This design was run with a modified .lib file in place of the original IHP SG13G2 PDK's. Gate delays, capacitances and power were changed (see the excerpt below), so these are not the results of the original IHP SG13G2. The PDK's .lef, .gds and wire RC files are unchanged.

===== src/rtl/line_buffer_ctrl_pkg.sv =====
// Shared definitions for the line-buffer sequencer and the window blocks that
// consume its coordinates: FSM state encoding and counter width helpers.
package line_buffer_ctrl_pkg;

  typedef enum logic [1:0] {
    ST_IDLE  = 2'd0,
    ST_RUN   = 2'd1,
    ST_FLUSH = 2'd2,
    ST_CLEAR = 2'd3
  } lbc_state_t;

  // Column counter width; a one-pixel line still needs a 1-bit counter.
  function automatic int x_w(input int line_words);
    return (line_words > 1) ? $clog2(line_words) : 1;
  endfunction

  // Row counter width; same floor of one bit.
  function automatic int y_w(input int frame_lines);
    return (frame_lines > 1) ? $clog2(frame_lines) : 1;
  endfunction

endpackage


===== src/rtl/line_buffer_ctrl_win_coord_tracker.sv =====
// Window-centre coordinate tracker: advances a raster (x,y) position on every
// valid window and derives the frame-edge flags used by padding logic.
module win_coord_tracker
  import line_buffer_ctrl_pkg::*;
#(
  parameter int LINE_WORDS  = 10,
  parameter int FRAME_LINES = 8
) (
  input  logic                          clk,
  input  logic                          rst,
  input  logic                          i_clr,
  input  logic                          i_win_valid,
  output logic [x_w(LINE_WORDS)-1:0]    o_win_x,
  output logic [y_w(FRAME_LINES)-1:0]   o_win_y,
  output logic                          o_bdr_top,
  output logic                          o_bdr_bot,
  output logic                          o_bdr_left,
  output logic                          o_bdr_right
);

  localparam int X_W = x_w(LINE_WORDS);
  localparam int Y_W = y_w(FRAME_LINES);
  localparam logic [X_W-1:0] X_LAST = X_W'(LINE_WORDS - 1);
  localparam logic [Y_W-1:0] Y_LAST = Y_W'(FRAME_LINES - 1);

  logic [X_W-1:0] r_out_x;
  logic [Y_W-1:0] r_out_y;

  // Raster position of the current window; moves on after each valid window.
  always_ff @(posedge clk or posedge rst) begin
    if (rst) begin
      r_out_x <= '0;
      r_out_y <= '0;
    end else if (i_clr) begin
      r_out_x <= '0;
      r_out_y <= '0;
    end else if (i_win_valid) begin
      if (r_out_x == X_LAST) begin
        r_out_x <= '0;
        r_out_y <= (r_out_y == Y_LAST) ? '0 : r_out_y + 1'b1;
      end else begin
        r_out_x <= r_out_x + 1'b1;
      end
    end
  end

  assign o_win_x     = r_out_x;
  assign o_win_y     = r_out_y;
  assign o_bdr_top   = i_win_valid && (r_out_y == '0);
  assign o_bdr_bot   = i_win_valid && (r_out_y == Y_LAST);
  assign o_bdr_left  = i_win_valid && (r_out_x == '0);
  assign o_bdr_right = i_win_valid && (r_out_x == X_LAST);

endmodule


===== src/rtl/line_buffer_ctrl.sv =====
// Sequencer for the 2-bank line buffer: writes the incoming raster frame,
// flushes one zero line so the last row's windows emerge, clears the buffer
// between frames and tags buffer outputs with window-centre coordinates.
module line_buffer_ctrl
  import line_buffer_ctrl_pkg::*;
#(
  parameter int DATA_WIDTH  = 8,
  parameter int LINE_WORDS  = 10,
  parameter int FRAME_LINES = 8
) (
  input  logic                          clk,
  input  logic                          rst,
  input  logic                          in_valid,
  input  logic                          in_sof,
  input  logic [DATA_WIDTH-1:0]         in_data,
  output logic                          in_ready,
  output logic                          lb_en,
  output logic [DATA_WIDTH-1:0]         lb_din,
  output logic                          lb_rst,
  input  logic                          lb_valid,
  output logic [x_w(LINE_WORDS)-1:0]    win_x,
  output logic [y_w(FRAME_LINES)-1:0]   win_y,
  output logic                          win_valid,
  output logic                          bdr_top,
  output logic                          bdr_bot,
  output logic                          bdr_left,
  output logic                          bdr_right,
  output logic                          frame_done,
  output logic                          sof_err
);

  localparam int X_W = x_w(LINE_WORDS);
  localparam int Y_W = y_w(FRAME_LINES);
  localparam logic [X_W-1:0] X_LAST = X_W'(LINE_WORDS - 1);
  localparam logic [Y_W-1:0] Y_LAST = Y_W'(FRAME_LINES - 1);

  lbc_state_t     r_state, w_next;
  logic [X_W-1:0] r_in_x;
  logic [Y_W-1:0] r_in_y;
  logic           r_lb_rst, r_frame_done, r_sof_err;
  logic           w_wr, w_abort, w_flush_end, w_last_px, w_active;

  assign w_last_px = (r_in_x == X_LAST) && (r_in_y == Y_LAST);

  // Next state, handshake and buffer write controls.
  always_comb begin
    w_next      = r_state;
    in_ready    = 1'b0;
    w_wr        = 1'b0;
    w_abort     = 1'b0;
    w_flush_end = 1'b0;
    lb_en       = 1'b0;
    lb_din      = '0;
    case (r_state)
      ST_IDLE: begin
        in_ready = 1'b1;
        if (in_valid && in_sof) begin
          w_wr   = 1'b1;
          lb_din = in_data;
          w_next = ST_RUN;
        end
      end
      ST_RUN: begin
        in_ready = 1'b1;
        lb_din   = in_data;
        if (in_valid) begin
          // An SOF anywhere but the first pixel position aborts the frame.
          if (in_sof && ((r_in_x != '0) || (r_in_y != '0))) begin
            w_abort = 1'b1;
            w_next  = ST_CLEAR;
          end else begin
            w_wr = 1'b1;
            if (w_last_px) w_next = ST_FLUSH;
          end
        end
      end
      ST_FLUSH: begin
        lb_en = 1'b1;
        if (r_in_x == X_LAST) begin
          w_flush_end = 1'b1;
          w_next      = ST_CLEAR;
        end
      end
      ST_CLEAR: w_next = ST_IDLE;
      default:  w_next = ST_IDLE;
    endcase
    if (w_wr) lb_en = 1'b1;
  end

  // State register.
  always_ff @(posedge clk or posedge rst) begin
    if (rst) r_state <= ST_IDLE;
    else     r_state <= w_next;
  end

  // Input raster counters; in_x doubles as the flush column counter since it
  // has wrapped to zero when the last pixel of the frame is accepted.
  always_ff @(posedge clk or posedge rst) begin
    if (rst) begin
      r_in_x <= '0;
      r_in_y <= '0;
    end else if (r_state == ST_CLEAR) begin
      r_in_x <= '0;
      r_in_y <= '0;
    end else if (w_wr || (r_state == ST_FLUSH)) begin
      if (r_in_x == X_LAST) begin
        r_in_x <= '0;
        if (w_wr) r_in_y <= (r_in_y == Y_LAST) ? '0 : r_in_y + 1'b1;
      end else begin
        r_in_x <= r_in_x + 1'b1;
      end
    end
  end

  // Registered one-cycle pulses, all coincident with the CLEAR cycle.
  always_ff @(posedge clk or posedge rst) begin
    if (rst) begin
      r_lb_rst     <= 1'b0;
      r_frame_done <= 1'b0;
      r_sof_err    <= 1'b0;
    end else begin
      r_lb_rst     <= (w_next == ST_CLEAR);
      r_frame_done <= w_flush_end;
      r_sof_err    <= w_abort;
    end
  end

  assign lb_rst     = r_lb_rst;
  assign frame_done = r_frame_done;
  assign sof_err    = r_sof_err;

  assign w_active  = (r_state == ST_RUN) || (r_state == ST_FLUSH);
  assign win_valid = lb_valid && w_active;

  win_coord_tracker #(
    .LINE_WORDS  (LINE_WORDS),
    .FRAME_LINES (FRAME_LINES)
  ) u_trk (
    .clk         (clk),
    .rst         (rst),
    .i_clr       (r_state == ST_CLEAR),
    .i_win_valid (win_valid),
    .o_win_x     (win_x),
    .o_win_y     (win_y),
    .o_bdr_top   (bdr_top),
    .o_bdr_bot   (bdr_bot),
    .o_bdr_left  (bdr_left),
    .o_bdr_right (bdr_right)
  );

endmodule


===== config.mk =====
export PLATFORM = ihp-sg13g2
export DESIGN_NAME = line_buffer_ctrl
export DESIGN_NICKNAME = d
export VERILOG_FILES = /design/src/rtl/line_buffer_ctrl_pkg.sv /design/src/rtl/line_buffer_ctrl_win_coord_tracker.sv /design/src/rtl/line_buffer_ctrl.sv
export SDC_FILE = /design/constraint.sdc
export NUM_CORES = 1
export LEC_CHECK = 0
export BUFFER_PORTS_ARGS = -buffer_cell sg13g2_buf_2
export CAP_MARGIN = 20
export CORE_ASPECT_RATIO = 0.9
export CORE_MARGIN = 20
export CORE_UTILIZATION = 28
export DETAILED_ROUTE_END_ITERATION = 7
export GPL_TIMING_DRIVEN = 0
export LIB_FILES = /design/modified/sg13g2_stdcell_typ_1p20V_25C.lib
export PLACE_DENSITY = 0.53
export SYNTH_ARGS = -nofsm -noshare
export SYNTH_HDL_FRONTEND = slang
export SYNTH_HIERARCHICAL = 1
export SYNTH_SLANG_ARGS = --single-unit

===== constraint.sdc =====
create_clock -name clk -period 1.5 [get_ports clk]
set_input_delay 0.225 -clock clk [delete_from_list [all_inputs] [get_ports clk]]
set_output_delay 0.225 -clock clk [all_outputs]
set_load 0.005 [all_outputs]

===== ihp-sg13g2_excerpts/config.mk =====
# Excerpt of ihp-sg13g2/config.mk
# A value set with ?= is a default, which the design's own settings replace.
export DONT_USE_CELLS += \
sg13g2_lgcp_1 \
sg13g2_sighold \
sg13g2_slgcp_1 \
sg13g2_dfrbp_2
export CORE_MARGIN ?= 17.5
export PLACE_DENSITY ?= 0.65
export MIN_ROUTING_LAYER    ?= Metal2
export MAX_ROUTING_LAYER    ?= Metal5

===== ihp-sg13g2_excerpts/tech.lef =====
# Excerpt of ihp-sg13g2/lef/sg13g2_tech.lef
LAYER Metal1
  TYPE ROUTING ;
  DIRECTION HORIZONTAL ;
  PITCH 0.42 ;
  WIDTH 0.16 ;
END Metal1
LAYER Metal2
  TYPE ROUTING ;
  DIRECTION VERTICAL ;
  PITCH 0.48 ;
  WIDTH 0.20 ;
END Metal2
LAYER Metal3
  TYPE ROUTING ;
  DIRECTION HORIZONTAL ;
  PITCH 0.42 ;
  WIDTH 0.20 ;
END Metal3
LAYER Metal4
  TYPE ROUTING ;
  DIRECTION VERTICAL ;
  PITCH 0.48 ;
  WIDTH 0.20 ;
END Metal4
LAYER Metal5
  TYPE ROUTING ;
  DIRECTION HORIZONTAL ;
  PITCH 0.42 ;
  WIDTH 0.20 ;
END Metal5
# Excerpt of ihp-sg13g2/lef/sg13g2_stdcell.lef
SITE CoreSite
  CLASS CORE ;
  SIZE 0.48 BY 3.78 ;
END CoreSite

===== ihp-sg13g2_excerpts/setRC.tcl =====
# Excerpt of ihp-sg13g2/setRC.tcl
# kohm/um and pF/um, for estimates until the routed wires are extracted.
set_layer_rc -layer Metal2 -resistance 2.53519E-03 -capacitance 1.69121E-04
set_layer_rc -layer Metal3 -resistance 1.54329E-03 -capacitance 1.82832E-04
set_layer_rc -layer Metal4 -resistance 6.31424E-04 -capacitance 1.66454E-04
set_layer_rc -layer Metal5 -resistance 6.84051E-04 -capacitance 8.57431E-05
set_wire_rc -signal -resistance 2.07259E-03 -capacitance 1.73072E-04
set_wire_rc -clock -resistance 2.48603E-03 -capacitance 1.44812E-04

===== ihp-sg13g2_excerpts/modified/cells.lib =====
/* modified .lib (not the original values) */
/* An excerpt, not the whole library; the values are the modified ones that the flow read. It holds,
   for a selection of cell families, the type with the most instances after synthesis of run 1. It
   also covers part of the worst setup path after synthesis of run 1. Delay tables are given for
   some arcs of that path, cut to the rows and columns near its slews and loads. Where several
   tables fit an arc's edges, the slowest sets its delay; tables that set no delay on this path are
   left out. The other tables are samples, cut to their first index points. Other cells, attributes
   and tables are omitted. */
/* /design/modified/sg13g2_stdcell_typ_1p20V_25C.lib (modified) */
library (sg13g2_stdcell_typ_1p20V_25C) {
  delay_model : table_lookup;
  capacitive_load_unit (1,pf);
  leakage_power_unit : "1pW";
  time_unit : "1ns";
  voltage_unit : "1V";
  input_threshold_pct_fall : 50;
  input_threshold_pct_rise : 50;
  nom_voltage : 1.2;
  output_threshold_pct_fall : 50;
  output_threshold_pct_rise : 50;
  slew_lower_threshold_pct_fall : 20;
  slew_lower_threshold_pct_rise : 20;
  slew_upper_threshold_pct_fall : 80;
  slew_upper_threshold_pct_rise : 80;
  power_lut_template (POWER_7x7ds1) {
    variable_1 : input_transition_time;
    variable_2 : total_output_net_capacitance;
  }
  lu_table_template (TIMING_DELAY_7x7ds1) {
    variable_1 : input_net_transition;
    variable_2 : total_output_net_capacitance;
  }
  power_lut_template (passive_POWER_7x1ds1) {
    variable_1 : input_transition_time;
  }
  cell (sg13g2_a21oi_1) {
    area : 9.072;
    cell_leakage_power : 144.241;
    pin (Y) {
      direction : "output";
      function : "!((A1*A2)+B1)";
      max_capacitance : 0.3;
      timing () {
        related_pin : "A2";
        timing_sense : negative_unate;
        timing_type : combinational;
        cell_rise (TIMING_DELAY_7x7ds1) {
          index_1 ("0.0186, 0.0966");
          index_2 ("0.0234, 0.039");
          values ( \
            "0.177128, 0.262958", \
            "0.208655, 0.294619" \
          );
        }
      }
    }
    pin (A1) {
      direction : "input";
      capacitance : 0.00337559;
    }
    pin (A2) {
      direction : "input";
      capacitance : 0.00341543;
    }
    pin (B1) {
      direction : "input";
      capacitance : 0.00322368;
    }
  }
  cell (sg13g2_and2_1) {
    area : 9.072;
    cell_leakage_power : 105.96;
    pin (X) {
      direction : "output";
      function : "(A*B)";
      max_capacitance : 0.3;
      timing () {
        related_pin : "A";
        timing_sense : positive_unate;
        timing_type : combinational;
        cell_rise (TIMING_DELAY_7x7ds1) {
          index_1 ("0.0186, 0.0966");
          index_2 ("0.001, 0.0234");
          values ( \
            "0.053701, 0.109416", \
            "0.0797746, 0.136278" \
          );
        }
      }
      internal_power () {
        related_pin : "B";
        rise_power (POWER_7x7ds1) {
          index_1 ("0.0186, 0.0966, 0.174");
          index_2 ("0.001, 0.0234, 0.039");
          values ( \
            "0.00770789, 0.00810488, 0.0081072", \
            "0.00746471, 0.00782009, 0.00791511", \
            "0.00742041, 0.00771665, 0.00775094" \
          );
        }
      }
    }
    pin (A) {
      direction : "input";
      capacitance : 0.00282224;
    }
    pin (B) {
      direction : "input";
      capacitance : 0.00281509;
    }
  }
  cell (sg13g2_buf_1) {
    area : 7.2576;
    cell_leakage_power : 169.888;
    pin (X) {
      direction : "output";
      function : "A";
      max_capacitance : 0.3;
      timing () {
        related_pin : "A";
        timing_sense : positive_unate;
        timing_type : combinational;
        cell_fall (TIMING_DELAY_7x7ds1) {
          index_1 ("0.0186, 0.0966");
          index_2 ("0.001, 0.0234, 0.039");
          values ( \
            "0.0384698, 0.0787604, 0.104225", \
            "0.0624013, 0.103759, 0.129272" \
          );
        }
      }
    }
    pin (A) {
      direction : "input";
      capacitance : 0.00242183;
    }
  }
  cell (sg13g2_dfrbpq_1) {
    area : 48.9888;
    cell_leakage_power : 689.197;
    pin (Q) {
      direction : "output";
      function : "IQ";
      max_capacitance : 0.3;
      timing () {
        related_pin : "CLK";
        timing_sense : non_unate;
        timing_type : rising_edge;
        cell_fall (TIMING_DELAY_7x7ds1) {
          index_1 ("0.0186, 0.0966");
          index_2 ("0.001, 0.0234");
          values ( \
            "0.132685, 0.179841", \
            "0.165029, 0.212294" \
          );
        }
      }
    }
    pin (CLK) {
      direction : "input";
      capacitance : 0.00340671;
      internal_power () {
        rise_power (passive_POWER_7x1ds1) {
          index_1 ("0.0186, 0.0966");
          values ( \
            "0.00938978, 0.00906142" \
          );
        }
      }
    }
    pin (D) {
      direction : "input";
      capacitance : 0.00174613;
    }
    pin (RESET_B) {
      direction : "input";
      capacitance : 0.00625659;
    }
    ff (IQ,IQN) {
      clear : "RESET_B'";
      clocked_on : "CLK";
      next_state : "D";
    }
  }
  cell (sg13g2_inv_1) {
    area : 5.4432;
    cell_leakage_power : 61.1131;
    pin (Y) {
      direction : "output";
      function : "!(A)";
      max_capacitance : 0.3;
      timing () {
        related_pin : "A";
        timing_sense : negative_unate;
        timing_type : combinational;
        cell_rise (TIMING_DELAY_7x7ds1) {
          index_1 ("0.0186, 0.0966, 0.174");
          index_2 ("0.001, 0.0234, 0.039");
          values ( \
            "0.0185082, 0.0764072, 0.115323", \
            "0.0358501, 0.114641, 0.155108", \
            "0.0445134, 0.144927, 0.190113" \
          );
        }
      }
    }
    pin (A) {
      direction : "input";
      capacitance : 0.00272408;
    }
  }
  cell (sg13g2_mux2_1) {
    area : 18.144;
    cell_leakage_power : 184.754;
    pin (X) {
      direction : "output";
      function : "(!S*A0)+(S*A1)";
      max_capacitance : 0.3;
      timing () {
        related_pin : "S";
        timing_sense : negative_unate;
        timing_type : combinational;
        when : "(A0 * !A1)";
        cell_fall (TIMING_DELAY_7x7ds1) {
          index_1 ("0.0966, 0.174, 0.3294");
          index_2 ("0.001, 0.0234");
          values ( \
            "0.159953, 0.221337", \
            "0.179737, 0.241012", \
            "0.208117, 0.26948" \
          );
        }
      }
    }
    pin (A0) {
      direction : "input";
      capacitance : 0.00244688;
    }
    pin (A1) {
      direction : "input";
      capacitance : 0.00253846;
    }
    pin (S) {
      direction : "input";
      capacitance : 0.00444427;
    }
  }
  cell (sg13g2_nand2_1) {
    area : 7.2576;
    cell_leakage_power : 67.4338;
    pin (Y) {
      direction : "output";
      function : "!(A*B)";
      max_capacitance : 0.3;
      timing () {
        related_pin : "A";
        timing_sense : negative_unate;
        timing_type : combinational;
        cell_fall (TIMING_DELAY_7x7ds1) {
          index_1 ("0.0186, 0.0966");
          index_2 ("0.001, 0.0234, 0.039");
          values ( \
            "0.0238179, 0.0980722, 0.148428", \
            "0.0418156, 0.130823, 0.18184" \
          );
        }
      }
    }
    pin (A) {
      direction : "input";
      capacitance : 0.00251076;
    }
    pin (B) {
      direction : "input";
      capacitance : 0.00259096;
    }
  }
  cell (sg13g2_nor2_1) {
    area : 7.2576;
    cell_leakage_power : 131.019;
    pin (Y) {
      direction : "output";
      function : "!(A+B)";
      max_capacitance : 0.3;
      internal_power () {
        related_pin : "B";
        rise_power (POWER_7x7ds1) {
          index_1 ("0.0186, 0.0966");
          index_2 ("0.001, 0.0234");
          values ( \
            "0.00218997, 0.00259958", \
            "0.00210819, 0.00235125" \
          );
        }
      }
    }
    pin (A) {
      direction : "input";
      capacitance : 0.0026758;
    }
    pin (B) {
      direction : "input";
      capacitance : 0.00256877;
    }
  }
  cell (sg13g2_nor4_2) {
    area : 21.7728;
    pin (Y) {
      direction : "output";
      function : "!(A+B+C+D)";
      max_capacitance : 0.6;
      timing () {
        related_pin : "B";
        timing_sense : negative_unate;
        timing_type : combinational;
        cell_rise (TIMING_DELAY_7x7ds1) {
          index_1 ("0.0186, 0.0966");
          index_2 ("0.001, 0.0468");
          values ( \
            "0.137259, 0.49176", \
            "0.169986, 0.526201" \
          );
        }
      }
    }
    pin (A) {
      direction : "input";
      capacitance : 0.00506781;
    }
    pin (B) {
      direction : "input";
      capacitance : 0.0050311;
    }
    pin (C) {
      direction : "input";
      capacitance : 0.00499141;
    }
    pin (D) {
      direction : "input";
      capacitance : 0.00486989;
    }
  }
  cell (sg13g2_o21ai_1) {
    area : 9.072;
    cell_leakage_power : 130.439;
    pin (Y) {
      direction : "output";
      function : "!((A1+A2)*B1)";
      max_capacitance : 0.3;
      timing () {
        related_pin : "A1";
        timing_sense : negative_unate;
        timing_type : combinational;
        cell_rise (TIMING_DELAY_7x7ds1) {
          index_1 ("0.0186, 0.0966, 0.174");
          index_2 ("0.001, 0.0234");
          values ( \
            "0.0761993, 0.254935", \
            "0.108697, 0.291876", \
            "0.129828, 0.323492" \
          );
        }
      }
    }
    pin (A1) {
      direction : "input";
      capacitance : 0.00330412;
    }
    pin (A2) {
      direction : "input";
      capacitance : 0.00327379;
    }
    pin (B1) {
      direction : "input";
      capacitance : 0.00314544;
    }
  }
  cell (sg13g2_or4_1) {
    area : 14.5152;
    cell_leakage_power : 107.975;
    pin (X) {
      direction : "output";
      function : "(A+B+C+D)";
      max_capacitance : 0.3;
      timing () {
        related_pin : "A";
        timing_sense : positive_unate;
        timing_type : combinational;
        cell_rise (TIMING_DELAY_7x7ds1) {
          index_1 ("0.0186, 0.0966");
          index_2 ("0.001, 0.0234");
          values ( \
            "0.0601195, 0.1221", \
            "0.0984607, 0.160305" \
          );
        }
      }
    }
    pin (A) {
      direction : "input";
      capacitance : 0.0020444;
    }
    pin (B) {
      direction : "input";
      capacitance : 0.00197275;
    }
    pin (C) {
      direction : "input";
      capacitance : 0.00194687;
    }
    pin (D) {
      direction : "input";
      capacitance : 0.00188201;
    }
  }
  cell (sg13g2_xor2_1) {
    area : 14.5152;
    cell_leakage_power : 166.335;
    pin (X) {
      direction : "output";
      function : "(A^B)";
      max_capacitance : 0.3;
      timing () {
        related_pin : "A";
        timing_sense : non_unate;
        timing_type : combinational;
        cell_rise (TIMING_DELAY_7x7ds1) {
          index_1 ("0.0186, 0.0966, 0.174");
          index_2 ("0.001, 0.0234, 0.039");
          values ( \
            "0.0775186, 0.25168, 0.370964", \
            "0.115288, 0.295372, 0.415044", \
            "0.138402, 0.332152, 0.452825" \
          );
        }
      }
    }
    pin (A) {
      direction : "input";
      capacitance : 0.00465367;
    }
    pin (B) {
      direction : "input";
      capacitance : 0.00415984;
    }
  }
}

# results with the modified .lib
; After elaboration in Yosys (flattened, before gate mapping)
; Cells that the tools add are included.
[classes]
addsub = 4
eq_ne = 8
mux = 35
reduce_logical = 24
[ops]
columns = cell, n
row1 = $mux 3, 9
row2 = $mux 4, 6
row3 = $pmux 8 s2, 1
row4 = $mux 1, 11
row5 = $mux 2, 5
row6 = $reduce_bool 2->1, 5
row7 = $add 4x1->4 const B, 2
row8 = $eq 4x4->1 const B, 2
row9 = $logic_and 1x1->1, 8
row10 = $mux 8, 1
row11 = $pmux 2 s4, 1
row12 = $add 3x1->3 const B, 2
row13 = $eq 2x2->1 const B, 3
row14 = $eq 3x3->1 const B, 2
row15 = $logic_not 4->1, 1
row16 = $reduce_bool 4->1, 1
row17 = $logic_not 3->1, 1
row18 = $logic_or 1x1->1, 3
row19 = $reduce_and 3->1, 1
row20 = $reduce_bool 3->1, 1
row21 = $eq 2x1->1 const B, 1
row22 = $logic_not 2->1, 1
row23 = $pmux 1 s2, 1
row24 = $reduce_and 2->1, 1
row25 = $reduce_or 2->1, 1
[word_totals]
ff_bits = 19
inputBits = 13
out_inout_bits = 25

; Depth between registers and ports, before layout
; Gate-level depths: netlist of run 1.
[logic_depth]
ltp_word = 10
ltp_mapped = 7
ltp_nobuf = 6

; Modules after synthesis
; Netlist of run 1, hierarchy kept.
[modules_own_cells]
columns = mod, n_inst, cells_each, area_each_um2, seq_area_each_um2
row1 = line_buffer_ctrl, 1, 99, 1427.9, 587.9
row2 = win_coord_tracker, 1, 48, 765.7, 342.9

; Worst setup path before layout of run 1
; OpenSTA, ideal clock, no wires.
[synth_path]
path_kind = register to register
startpoint = register r_state[1]
endpoint = register u_trk.r_out_y[2] (netlist: u_trk/o_win_y[2])
setup_ns = 0.104
arrival_time_ns = 1.008
required_time_ns = 1.396
path_slack_ns = 0.387
stages_incl_launch_ff = 8
period_less_slack_ns = 1.113
path_cell_list = dfrbpq_1 > buf_1 > inv_1 > nand2_1 > a21oi_1 > nand2b_2 > nor4_2 > mux2_1
[synth_via]
elab_chain_len = 5
word_cells_on_any_way = 9
[synth_lines]
columns = item, line_no
row1 = "start, declared", line_buffer_ctrl.sv:37  ; lbc_state_t r_state, w_next;
row2 = "start signal, assigned", line_buffer_ctrl.sv:93  ; else r_state <= w_next;
row3 = $eq 2x1->1 / $eq 2x2->1 (equally long branches), line_buffer_ctrl.sv:132  ; assign w_active = (r_state == ST_RUN) || (r_state == ST_FLUSH);
row4 = $logic_or 1x1->1 *, line_buffer_ctrl.sv:132
row5 = $logic_and 1x1->1 *, line_buffer_ctrl.sv:133  ; assign win_valid = lb_valid && w_active;
row6 = net win_valid, line_buffer_ctrl.sv:23  ; output logic win_valid,
row7 = $reduce_bool 2->1 (no source line) *, n/a
row8 = $reduce_and 2->1 (no source line) *, n/a
row9 = "end signal, assigned", line_buffer_ctrl_win_coord_tracker.sv:40  ; r_out_y <= (r_out_y == Y_LAST) ? '0 : r_out_y + 1'b1;
row10 = "end, declared", line_buffer_ctrl_win_coord_tracker.sv:27  ; logic [Y_W-1:0] r_out_y;
; The timed path passes the listed nets; every way through them passes the cells marked *.
; A chain may end at the register's enable or synchronous reset.

; Worst setup path after layout of run 1
[layout_path]
startpoint = register r_state[1]
endpoint = output port bdr_right
[layout_via]
elab_chain_len = 4
word_cells_on_any_way = 5
[layout_lines]
columns = item, line_no
row1 = $eq 2x1->1 / $eq 2x2->1 (equally long branches), line_buffer_ctrl.sv:132
row2 = $logic_or 1x1->1 *, line_buffer_ctrl.sv:132
row3 = $logic_and 1x1->1 *, line_buffer_ctrl.sv:133
row4 = $logic_and 1x1->1 *, line_buffer_ctrl_win_coord_tracker.sv:52  ; assign o_bdr_right = i_win_valid && (r_out_x == X_LAST);
row5 = "end, declared", line_buffer_ctrl.sv:27  ; output logic bdr_right,
; Every way passes the cells marked *; elsewhere a longest branch is shown, timed or not.

; The excerpt's cells in the synthesized netlist of run 1
[synth_cell_usage]
columns = cell_type, n, area_um2
row1 = dfrbpq_1, 19, 930.8
row2 = and2_1, 16, 145.2
row3 = nor2_1, 15, 108.9
row4 = inv_1, 12, 65.3
row5 = a21oi_1, 10, 90.7
row6 = o21ai_1, 10, 90.7
row7 = nand2_1, 8, 58.1
row8 = mux2_1, 5, 90.7
row9 = nor4_2, 3, 65.3
row10 = buf_1, 3, 21.8
row11 = xor2_1, 2, 29.0
row12 = or4_1, 1, 14.5
row13 = other types (16), 43, 482.6
row14 = all cells, 147, 2193.6

; Worst setup path after synthesis of run 1, arc by arc
; OpenSTA, ideal clock, no wires.
[synth_launch]
path_kind = register to register
launch_clk_at_ns = 0.0000
[synth_arcs]
columns = cell_type, arc, edge_in_out, input_slew_ns, fanout, load_pF, arc_delay_ns, t_out_ns
row1 = dfrbpq_1, CLK->Q, rise->fall, 0.0000, 2, 0.0049, 0.1331, 0.1331
row2 = buf_1, A->X, fall->fall, 0.0220, 10, 0.0283, 0.0878, 0.2209
row3 = inv_1, A->Y, fall->rise, 0.0689, 6, 0.0200, 0.0904, 0.3113
row4 = nand2_1, A->Y, rise->fall, 0.0849, 1, 0.0034, 0.0483, 0.3596
row5 = a21oi_1, A2->Y, fall->rise, 0.0348, 7, 0.0251, 0.1933, 0.5528
row6 = nand2b_2, B->Y, rise->fall, 0.2201, 4, 0.0175, 0.0963, 0.6491
row7 = nor4_2, B->Y, fall->rise, 0.0753, 1, 0.0045, 0.1881, 0.8372
row8 = mux2_1, S->X, rise->fall, 0.1323, 1, 0.0018, 0.1712, 1.0084
[synth_capture]
arrival_time_ns = 1.0084
required_time_ns = 1.3957
path_slack_ns = 0.3873

# results with the modified .lib
==> flow_summary.ini, run 1 <==
[synthesis]
syn-num-nets = 160
yosysWarnings = 4
synthCells = 147
ys_seq_area_share_pct = 42.4
yosys.area.top_type = dfrbpq_1
ys_seq_elements = 19
synth_top_area_share_pct = 42.4
ys_types = 28
ys_top_cells_by_area = dfrbpq_1 (42%), and2_1 (6.6%), nor2_1 (5.0%)
syn_area_mm2 = 0.00219
syn_avg_cell_area_um2 = 14.9

[clock_network]
cts_root_buf = buf_4
clkTransAtPathRegs_ps = 30
cts_setup_buffers = 0
numCtsBuffers = 5
cts_tree = done
cts_hold_buffers = 0
ctsLongestPathBuffers = 2
cts.sinks = 19
h-tree-depth = 2
clk_latency_ps = 130

[setup_path]
reg2reg_slack_ps = 290
crit_required_ps = 1270
worstSetupPathType = reg -> out
start_kind = register
end_kind = output port
crit_arrival_ps = 1110
r2r-end = u_trk/o_win_y[2]$_DFFE_PP0P_
r2r_cells = 8
crit_fanout = 8
r2r_start = r_state[1]$_DFF_PP0_

[finish]
nets = 212
synthToLayoutAreaGrowth_pct = 22.2
design_area_mm2 = 0.00268
num_antenna_cells = 0
drive_above_1_share_pct = 27.3

[route]
route.detailed.drc = 0
vias = 1143
avgViaCountPerCell = 5.77
wl_per_cell_um = 24.4
wl_metal3_um = 2280
drt_iter0_drc = 49
routed_wl_um = 4830
first_pass_iters = 4
wl_metal4_um = 14
wl_metal2_um = 2540
postRouteAntennaNets = 0

[power_and_ir_drop]
seq_power_share_pct = 41.8
clkPwrFrac_pct = 17.1
p_sw_mw = 0.624
p_sw_share_pct = 32.3
power_density_mw_per_mm2 = 722
comb_power_share_pct = 41.1
peakVddDrop_v = 0.00662
p_leak_nw = 374
power.internal_mw = 1.31

[timing]
slew_violations = 0
setup_violations = 0
drv_fanout = 0
holdWs_ps = 302
rsz0062_at_grt = no
layout_min_cycle_time_ps = 1340
relSlewSlack_pct = 85.6
tns_ps = 0
finalHoldViolations = 0
fin_crit_sh_pct = 89.2
fin_worst_skew_ps = 3.10
max_freq_mhz = 748
worstMarginPinSlew_ps = 362

[global_route]
grt_pass1_wl_um = 7710
grt_pass1_vias = 1210
overflow = 0
grt_max_degree = 9
grt_usage_pct = 4.18
antenna_found_initial = 0

[placed_design]
dpl.hpwl_um = 3830
portBuffers = 37
post_dp_cell_area_mm2 = 0.00259
place_congestion = 0.588

[die]
rows = 21
dieArea_mm2 = 0.0165
dieHeight_um = 124
die_x_um = 133
core-area_mm2 = 0.00739
initial_core_util_pct = 29.7
io_pins = 38
taps = 0

[flow_run]
drv_cap = 0

[worst_hold_path]
holdPathStages = 3
hold-path-endpoint = r_state[1]$_DFF_PP0_
hp-start = in_valid
hold_class = in -> reg

[run_status]
outcome = finished, final reports clean
cell usage after synthesis:
master,n
nand4_1,2
nand2b_2,1
nor3_2,3
nand2_2,1
or4_1,1
nand2b_1,4
and2_1,16
dfrbpq_1,19
nand2_1,8
xor2_1,2
nand3b_1,1
nor3_1,6
inv_1,12
nor2b_1,9
a21oi_2,1
or3_1,1
and3_1,2
xnor2_1,1
nor2_1,15
a221oi_1,3
nand3_1,2
nor4_2,3
nor4_1,2
mux2_1,5
a21oi_1,10
buf_1,3
o21ai_1,10
a21o_1,4
layout by cell type, fill, tap and decap left out, types with 3 or more instances in the layout:
cell type  Yosys  routed
and2_1        16      16
nor3_2         3       3
a221oi_1       3       3
nor2_1        15      15
inv_1         12      11
nor4_2         3       3
a21o_1         4       4
a21oi_1       10       9
mux2_1         5       5
buf_1          3      11
buf_2          0      37
o21ai_1       10      10
nor2b_1        9       9
buf_4          0       6
nand2b_1       4       4
dfrbpq_1      19      19
nand2_1        8       8
nor3_1         6       6
critical path, cell delays in order, from the launching register on:
cell	delay [ps]
dfrbpq_1	150
buf_1	60
buf_1	110
inv_2	90
nand2_1	70
a21oi_2	160
nand2b_2	100
nor3_2	160
buf_2	90
through the flow:
stage          cells  power (mW)  setup slack (ps)  utilization [%]
6_report         198        1.94               163             36.3
5_1_grt          198        2.06              47.5             36.3
4_1_cts          198        1.95              89.6             36.3
3_5_place_dp     192        1.61               128             35.0
3_3_place_gp     184        1.57               159             34.2
2_1_floorplan    147        1.26               387                -
flip-flops by register name, summed over array words and instances, names as in the netlist:
| signal | cells |
|---|---|
| u_trk/o_win_x | 4 |
| u_trk/o_win_y | 3 |
| r_in_x | 4 |
| sof_err | 1 |
| r_in_y | 3 |
| frame_done | 1 |
| r_state | 2 |
| lb_rst | 1 |
area by class of cell:
class | instances | area [um2]
fillers | 498 | 4710
multi-input cells | 113 | 1180
flip-flops and latches | 19 | 931
repair buffers | 45 | 394
clock buffers | 6 | 87.1
inverters | 12 | 67.1
plain buffers | 3 | 21.8
cell families after synthesis:
group                     Yosys count  synth area share, %
AOI/OAI and AO/OA                  28                 13.2
muxes                               5                 4.14
and+or+nand+nor                    77                 34.2
buffers and inverters              15                 3.97
xor gates and xnor gates            3                 1.99
DFF                                19                 42.4
power groups by stage:
stage / Clock, mW / Sequential (mW) / Combinational [mW]
6_report: 0.330 / 0.810 / 0.796
5_1_grt: 0.357 / 0.820 / 0.886
4_1_cts: 0.339 / 0.809 / 0.803
3_5_place_dp: 0 / 0.815 / 0.794
3_3_place_gp: 0 / 0.826 / 0.741
2_1_floorplan: 0 / 0.800 / 0.462
what timing repair did:
item,4_1_cts,5_1_grt
gates resized for setup,1,1
cloned,0,0
setup endpoints to repair,2,2
worst max-delay path by stage:
stage | startpoint | endpoint | slack [ps] | cells after the start
CTS | r_state[1]$_DFF_PP0_ | bdr_right | 90 | 8
detailed placement | r_state[1]$_DFF_PP0_ | u_trk/o_win_y[2]$_DFFE_PP0P_ | 130 | 8
floorplan | r_state[1]$_DFF_PP0_ | u_trk/o_win_y[2]$_DFFE_PP0P_ | 390 | 7
finish | r_state[1]$_DFF_PP0_ | bdr_right | 160 | 8
global placement | r_state[1]$_DFF_PP0_ | u_trk/o_win_y[2]$_DFFE_PP0P_ | 160 | 7
global route | r_state[1]$_DFF_PP0_ | bdr_left | 50 | 8
layer usage:
metal | up-vias | track usage [%] | share of wire [%]
Metal4 | 0 | 0 | 0.29
Metal1 | 621 | - | -
Metal3 | 6 | 6.81 | 47
Metal5 | - | 0 | 0
Metal2 | 516 | 10.3 | 53
No activity file was read; power rests on OpenSTA's default activity.
==> run 2: changes to the inputs <==
- REMOVE_ABC_BUFFERS: default -> 1
- SYNTH_HIERARCHICAL: 1 -> default
# results with the modified .lib
==> flow_summary.ini, run 2 <==
[run_status]
outcome = finished, final reports clean

[timing]
layout_min_cycle_time_ps = 1320
relSlewSlack_pct = 84.5
max_freq_mhz = 755
tns_ps = 0
setup_violations = 0
slew_violations = 0
fin_worst_skew_ps = 4.20
finalHoldViolations = 0
drv_fanout = 0
rsz0062_at_grt = no
worstMarginPinSlew_ps = 388
fin_crit_sh_pct = 88.3

[global_route]
grt_pass1_wl_um = 7030
grt_pass1_vias = 1148
antenna_found_initial = 0
overflow = 0
grt_usage_pct = 3.81
grt_max_degree = 9

[synthesis]
ys_types = 31
synth_commonest_cells = dfrbpq_1 (19), inv_1 (13), nor2_1 (12)
ys_seq_area_share_pct = 42.6
yosysWarnings = 1
synth_top_area_share_pct = 42.6
syn_avg_cell_area_um2 = 15.7
yosysMostFrequentCell = dfrbpq_1
syn_area_mm2 = 0.00218
ys.flop_type = dfrbpq_1
ys_seq_elements = 19
ys_top_cells_by_area = dfrbpq_1 (43%), nor2_1 (4.0%), and2_1 (3.7%)
yosys.area.top_type = dfrbpq_1
synthCells = 139

[power_and_ir_drop]
p_leak_nw = 376
p_sw_share_pct = 31.5
seq_power_share_pct = 42.7
comb_power_share_pct = 41.4
power_density_mw_per_mm2 = 809
power.internal_mw = 1.44
clkPwrFrac_pct = 15.9
p_total_mw = 2.10
peakVddDrop_v = 0.00690
p_sw_mw = 0.662

[clock_network]
cts.sinks = 19
cts_resized = 0
clk_latency_ps = 140
cts_root_buf = buf_4
ctsLongestPathBuffers = 2
cts_tree = done
h-tree-depth = 2
clkTransAtPathRegs_ps = 30
cts_setup_buffers = 0
cts_hold_buffers = 0
numCtsBuffers = 5

[die]
die_x_um = 133
dieHeight_um = 124
dieArea_mm2 = 0.0165
rows = 21
taps = 0
io_pins = 38
core-area_mm2 = 0.00735
initial_core_util_pct = 29.7

[placed_design]
post_dp_cell_area_mm2 = 0.00251
dpl.hpwl_um = 3660
place_congestion = 0.509
portBuffers = 37

[route]
routed_wl_um = 4560
postRouteAntennaNets = 0
first_pass_iters = 4
avgViaCountPerCell = 5.96
route.detailed.drc = 0
wl_per_cell_um = 24.3
vias = 1120
drt_iter0_drc = 67

[finish]
final_common_cell = buf_2
drive_above_1_share_pct = 28.7
num_antenna_cells = 0
final_cell_mix = buf_2 (37), dfrbpq_1 (19), inv_1 (13), nor2_1 (12), buf_1 (10)
synthToLayoutAreaGrowth_pct = 18.8
fillers = 491
nets = 202
design_area_mm2 = 0.00259

[setup_path]
crit_arrival_ps = 1100
start_kind = register
end_kind = output port
worstSetupPathType = reg -> out
crit_fanout = 7
crit_required_ps = 1270

[flow_run]
drv_cap = 0

[worst_hold_path]
hold_class = in -> reg
==> run 2: worst max-delay path: stages (launching register included) <==
cell and delay [ps]:
dfrbpq_1 190, nor4_2 320, a21oi_2 200, nor3_2 170
buf_2 90
==> run 2: worst paths after layout <==
path	cells past startpoint	slack [ps]	start	end
max	4	180	r_in_x[2]$_DFFE_PP0P_	lb_en
min	2	270	in_valid	sof_err$_DFF_PP0_
max reg2reg	5	280	r_state[1]$_DFF_PP0_	u_trk.o_win_y[0]$_DFFE_PP0P_
min reg2reg	2	290	u_trk.o_win_y[2]$_DFFE_PP0P_	u_trk.o_win_y[2]$_DFFE_PP0P_
max in group asynchronous	5	680	rst	lb_rst$_DFF_PP0_
min in group asynchronous	3	410	rst	r_in_y[0]$_DFFE_PP0P_
==> run 2: per-layer routing <==
metal	GRT usage (%)	wire, um	vias to the layer above
Metal3	6.72	2160	10
Metal2	8.72	2370	518
Metal5	0	0	-
Metal4	0	31	0
Metal1	-	-	592
==> run 2: stage by stage <==
step                hold slack, ps  worst slack, ps  util (%)  cells
finish                         272              176      35.3    188
CTS                            269              169      35.3    188
global route                   275             73.9      35.3    188
detailed placement             292              277      34.1    182
global placement               294              273      33.1    172
floorplan                      271              490         -    135
==> run 2: logic make-up after synthesis <==
logic type                share of synthesized area (%)
buffers and inverters                              7.14
muxes                                              3.32
xor gates and xnor gates                           2.66
AOI/OAI and AO/OA                                  9.39
and+or+nand+nor                                    34.9
DFF                                                42.6
==> run 2: power by group through the flow <==
| stage | logic [mW] | registers [mW] | clock network, mW |
|---|---|---|---|
| 2_1_floorplan | 0.509 | 0.890 | 0 |
| 3_3_place_gp | 0.787 | 0.930 | 0 |
| 3_5_place_dp | 0.876 | 0.902 | 0 |
| 4_1_cts | 0.879 | 0.898 | 0.346 |
| 5_1_grt | 0.955 | 0.920 | 0.368 |
| 6_report | 0.869 | 0.896 | 0.333 |
==> run 2: layout make-up <==
| class | count | area [um2] | share of cell area, % |
|---|---|---|---|
| clock buffer | 6 | 87.1 | 3.36 |
| timing repair buffer | 47 | 408 | 15.7 |
| multi-input combinational | 103 | 1100 | 42.3 |
| sequential | 19 | 931 | 35.9 |
| inverter | 13 | 70.8 | 2.73 |
==> run 3: changes to the inputs <==
- CORE_ASPECT_RATIO: 0.9 -> default
- CORE_UTILIZATION: 28 -> 53
- PLACE_DENSITY: 0.53 -> 0.86
# results with the modified .lib
==> flow_summary.ini, run 3 (synthesis gave the netlist of run 2 again) <==
[placed_design]
portBuffers = 37
place_congestion = 0.509
dpl.hpwl_um = 3760
place_inst = 182

[worst_hold_path]
hp-start = in_valid
hold-path-endpoint = sof_err$_DFF_PP0_
holdPathStages = 2
hold_class = in -> reg

[die]
dieHeight_um = 104
core-area_mm2 = 0.00386
die_x_um = 104
dieArea_mm2 = 0.0109
io_pins = 38
rows = 16
taps = 0
initial_core_util_pct = 56.6

[clock_network]
clk_latency_ps = 140
h-tree-depth = 2
cts_root_buf = buf_2
cts_setup_buffers = 0
cts_tree = done
cts.sinks = 19
ctsLongestPathBuffers = 2
cts_hold_buffers = 0
numCtsBuffers = 5
cts_resized = 0
clkTransAtPathRegs_ps = 50

[route]
wl_per_cell_um = 24.3
postRouteAntennaNets = 0
vias = 1123
avgViaCountPerCell = 5.97
route.detailed.drc = 0
routed_wl_um = 4560
first_pass_iters = 4
drt_iter0_drc = 90

[timing]
tns_ps = 0
rsz0062_at_grt = no
finalHoldViolations = 0
fin_crit_sh_pct = 86.9
slew_violations = 0
layout_min_cycle_time_ps = 1300
drv_fanout = 0
max_freq_mhz = 767
relSlewSlack_pct = 84.9
setup_violations = 0
fin_worst_skew_ps = 2.94
worstMarginPinSlew_ps = 378

[finish]
nets = 202
final_common_cell = buf_2
num_antenna_cells = 0
final_cell_mix = buf_2 (42), dfrbpq_1 (19), inv_1 (13), nor2_1 (12), buf_1 (10)
stdcell_count = 188
synthToLayoutAreaGrowth_pct = 17.5
postLayoutCoreUtil_pct = 66.5
drive_above_1_share_pct = 28.7

[setup_path]
r2r_cells = 5
r2r_start = r_state[1]$_DFF_PP0_
r2r-end = u_trk.o_win_y[0]$_DFFE_PP0P_
worstSetupPathType = reg -> out
crit_required_ps = 1270
start_kind = register
end_kind = output port
reg2reg_slack_ps = 220
crit_fanout = 8
crit_arrival_ps = 1080

[power_and_ir_drop]
p_leak_nw = 115
power_density_mw_per_mm2 = 790
peakVddDrop_v = 0.00605
p_total_mw = 2.03

[global_route]
grt_usage_pct = 5.99
grt_pass1_wl_um = 7210
grt_max_degree = 9
antenna_found_initial = 0
grt_pass1_vias = 1117
overflow = 0

[flow_run]
drv_cap = 0

[run_status]
outcome = finished, final reports clean
## run 3: through the flow
stage	setup WS (ps)	hold WS [ps]	cell area, um2
floorplan	490	271	2100
global placement	317	288	2430
detailed placement	267	301	2510
CTS	189	271	2570
global route	90.5	267	2570
finish	196	269	2570
## run 3: worst max-delay path by stage
stage	start	to	slack, ps	depth (start not counted)
6_report	r_state[1]$_DFF_PP0_	bdr_right	200	5
5_1_grt	r_in_x[2]$_DFFE_PP0P_	lb_en	90	4
4_1_cts	r_in_x[2]$_DFFE_PP0P_	lb_en	190	4
3_5_place_dp	r_state[1]$_DFF_PP0_	u_trk.o_win_y[0]$_DFFE_PP0P_	270	5
3_3_place_gp	r_state[0]$_DFF_PP0_	u_trk.o_win_y[0]$_DFFE_PP0P_	320	4
2_1_floorplan	r_in_x[2]$_DFFE_PP0P_	r_in_x[2]$_DFFE_PP0P_	490	4
## run 3: power breakdown
group | internal [mW] | total [mW] | switching (mW)
Clock | 0.126 | 0.243 | 0.116
Combinational | 0.449 | 0.888 | 0.439
Sequential | 0.781 | 0.898 | 0.118
Total | 1.36 | 2.03 | 0.673
## run 3: worst max-delay path, cell delays in order (launching register included)
cell and delay [ps]:
dfrbpq_1 190, buf_1 130, o21ai_1 220, or4_1 240
nor2_1 90, buf_2 70
## run 3: cell type report
cell class                 instances  area, um2
clock buffer                       6       59.9
timing repair buffer              47        408
fill                             207       1290
inverter                          13       70.8
sequential                        19        931
multi-input combinational        103       1100
## run 3: metal layers
layer   up-vias  share of wire (%)  wire (um)  GRT usage (%)
Metal1      594                  -          -              -
Metal2      517                 60       2720           16.6
Metal3       12                 40       1820           8.48
Metal4        0               0.50         23              0
Metal5        -                  0          0              0
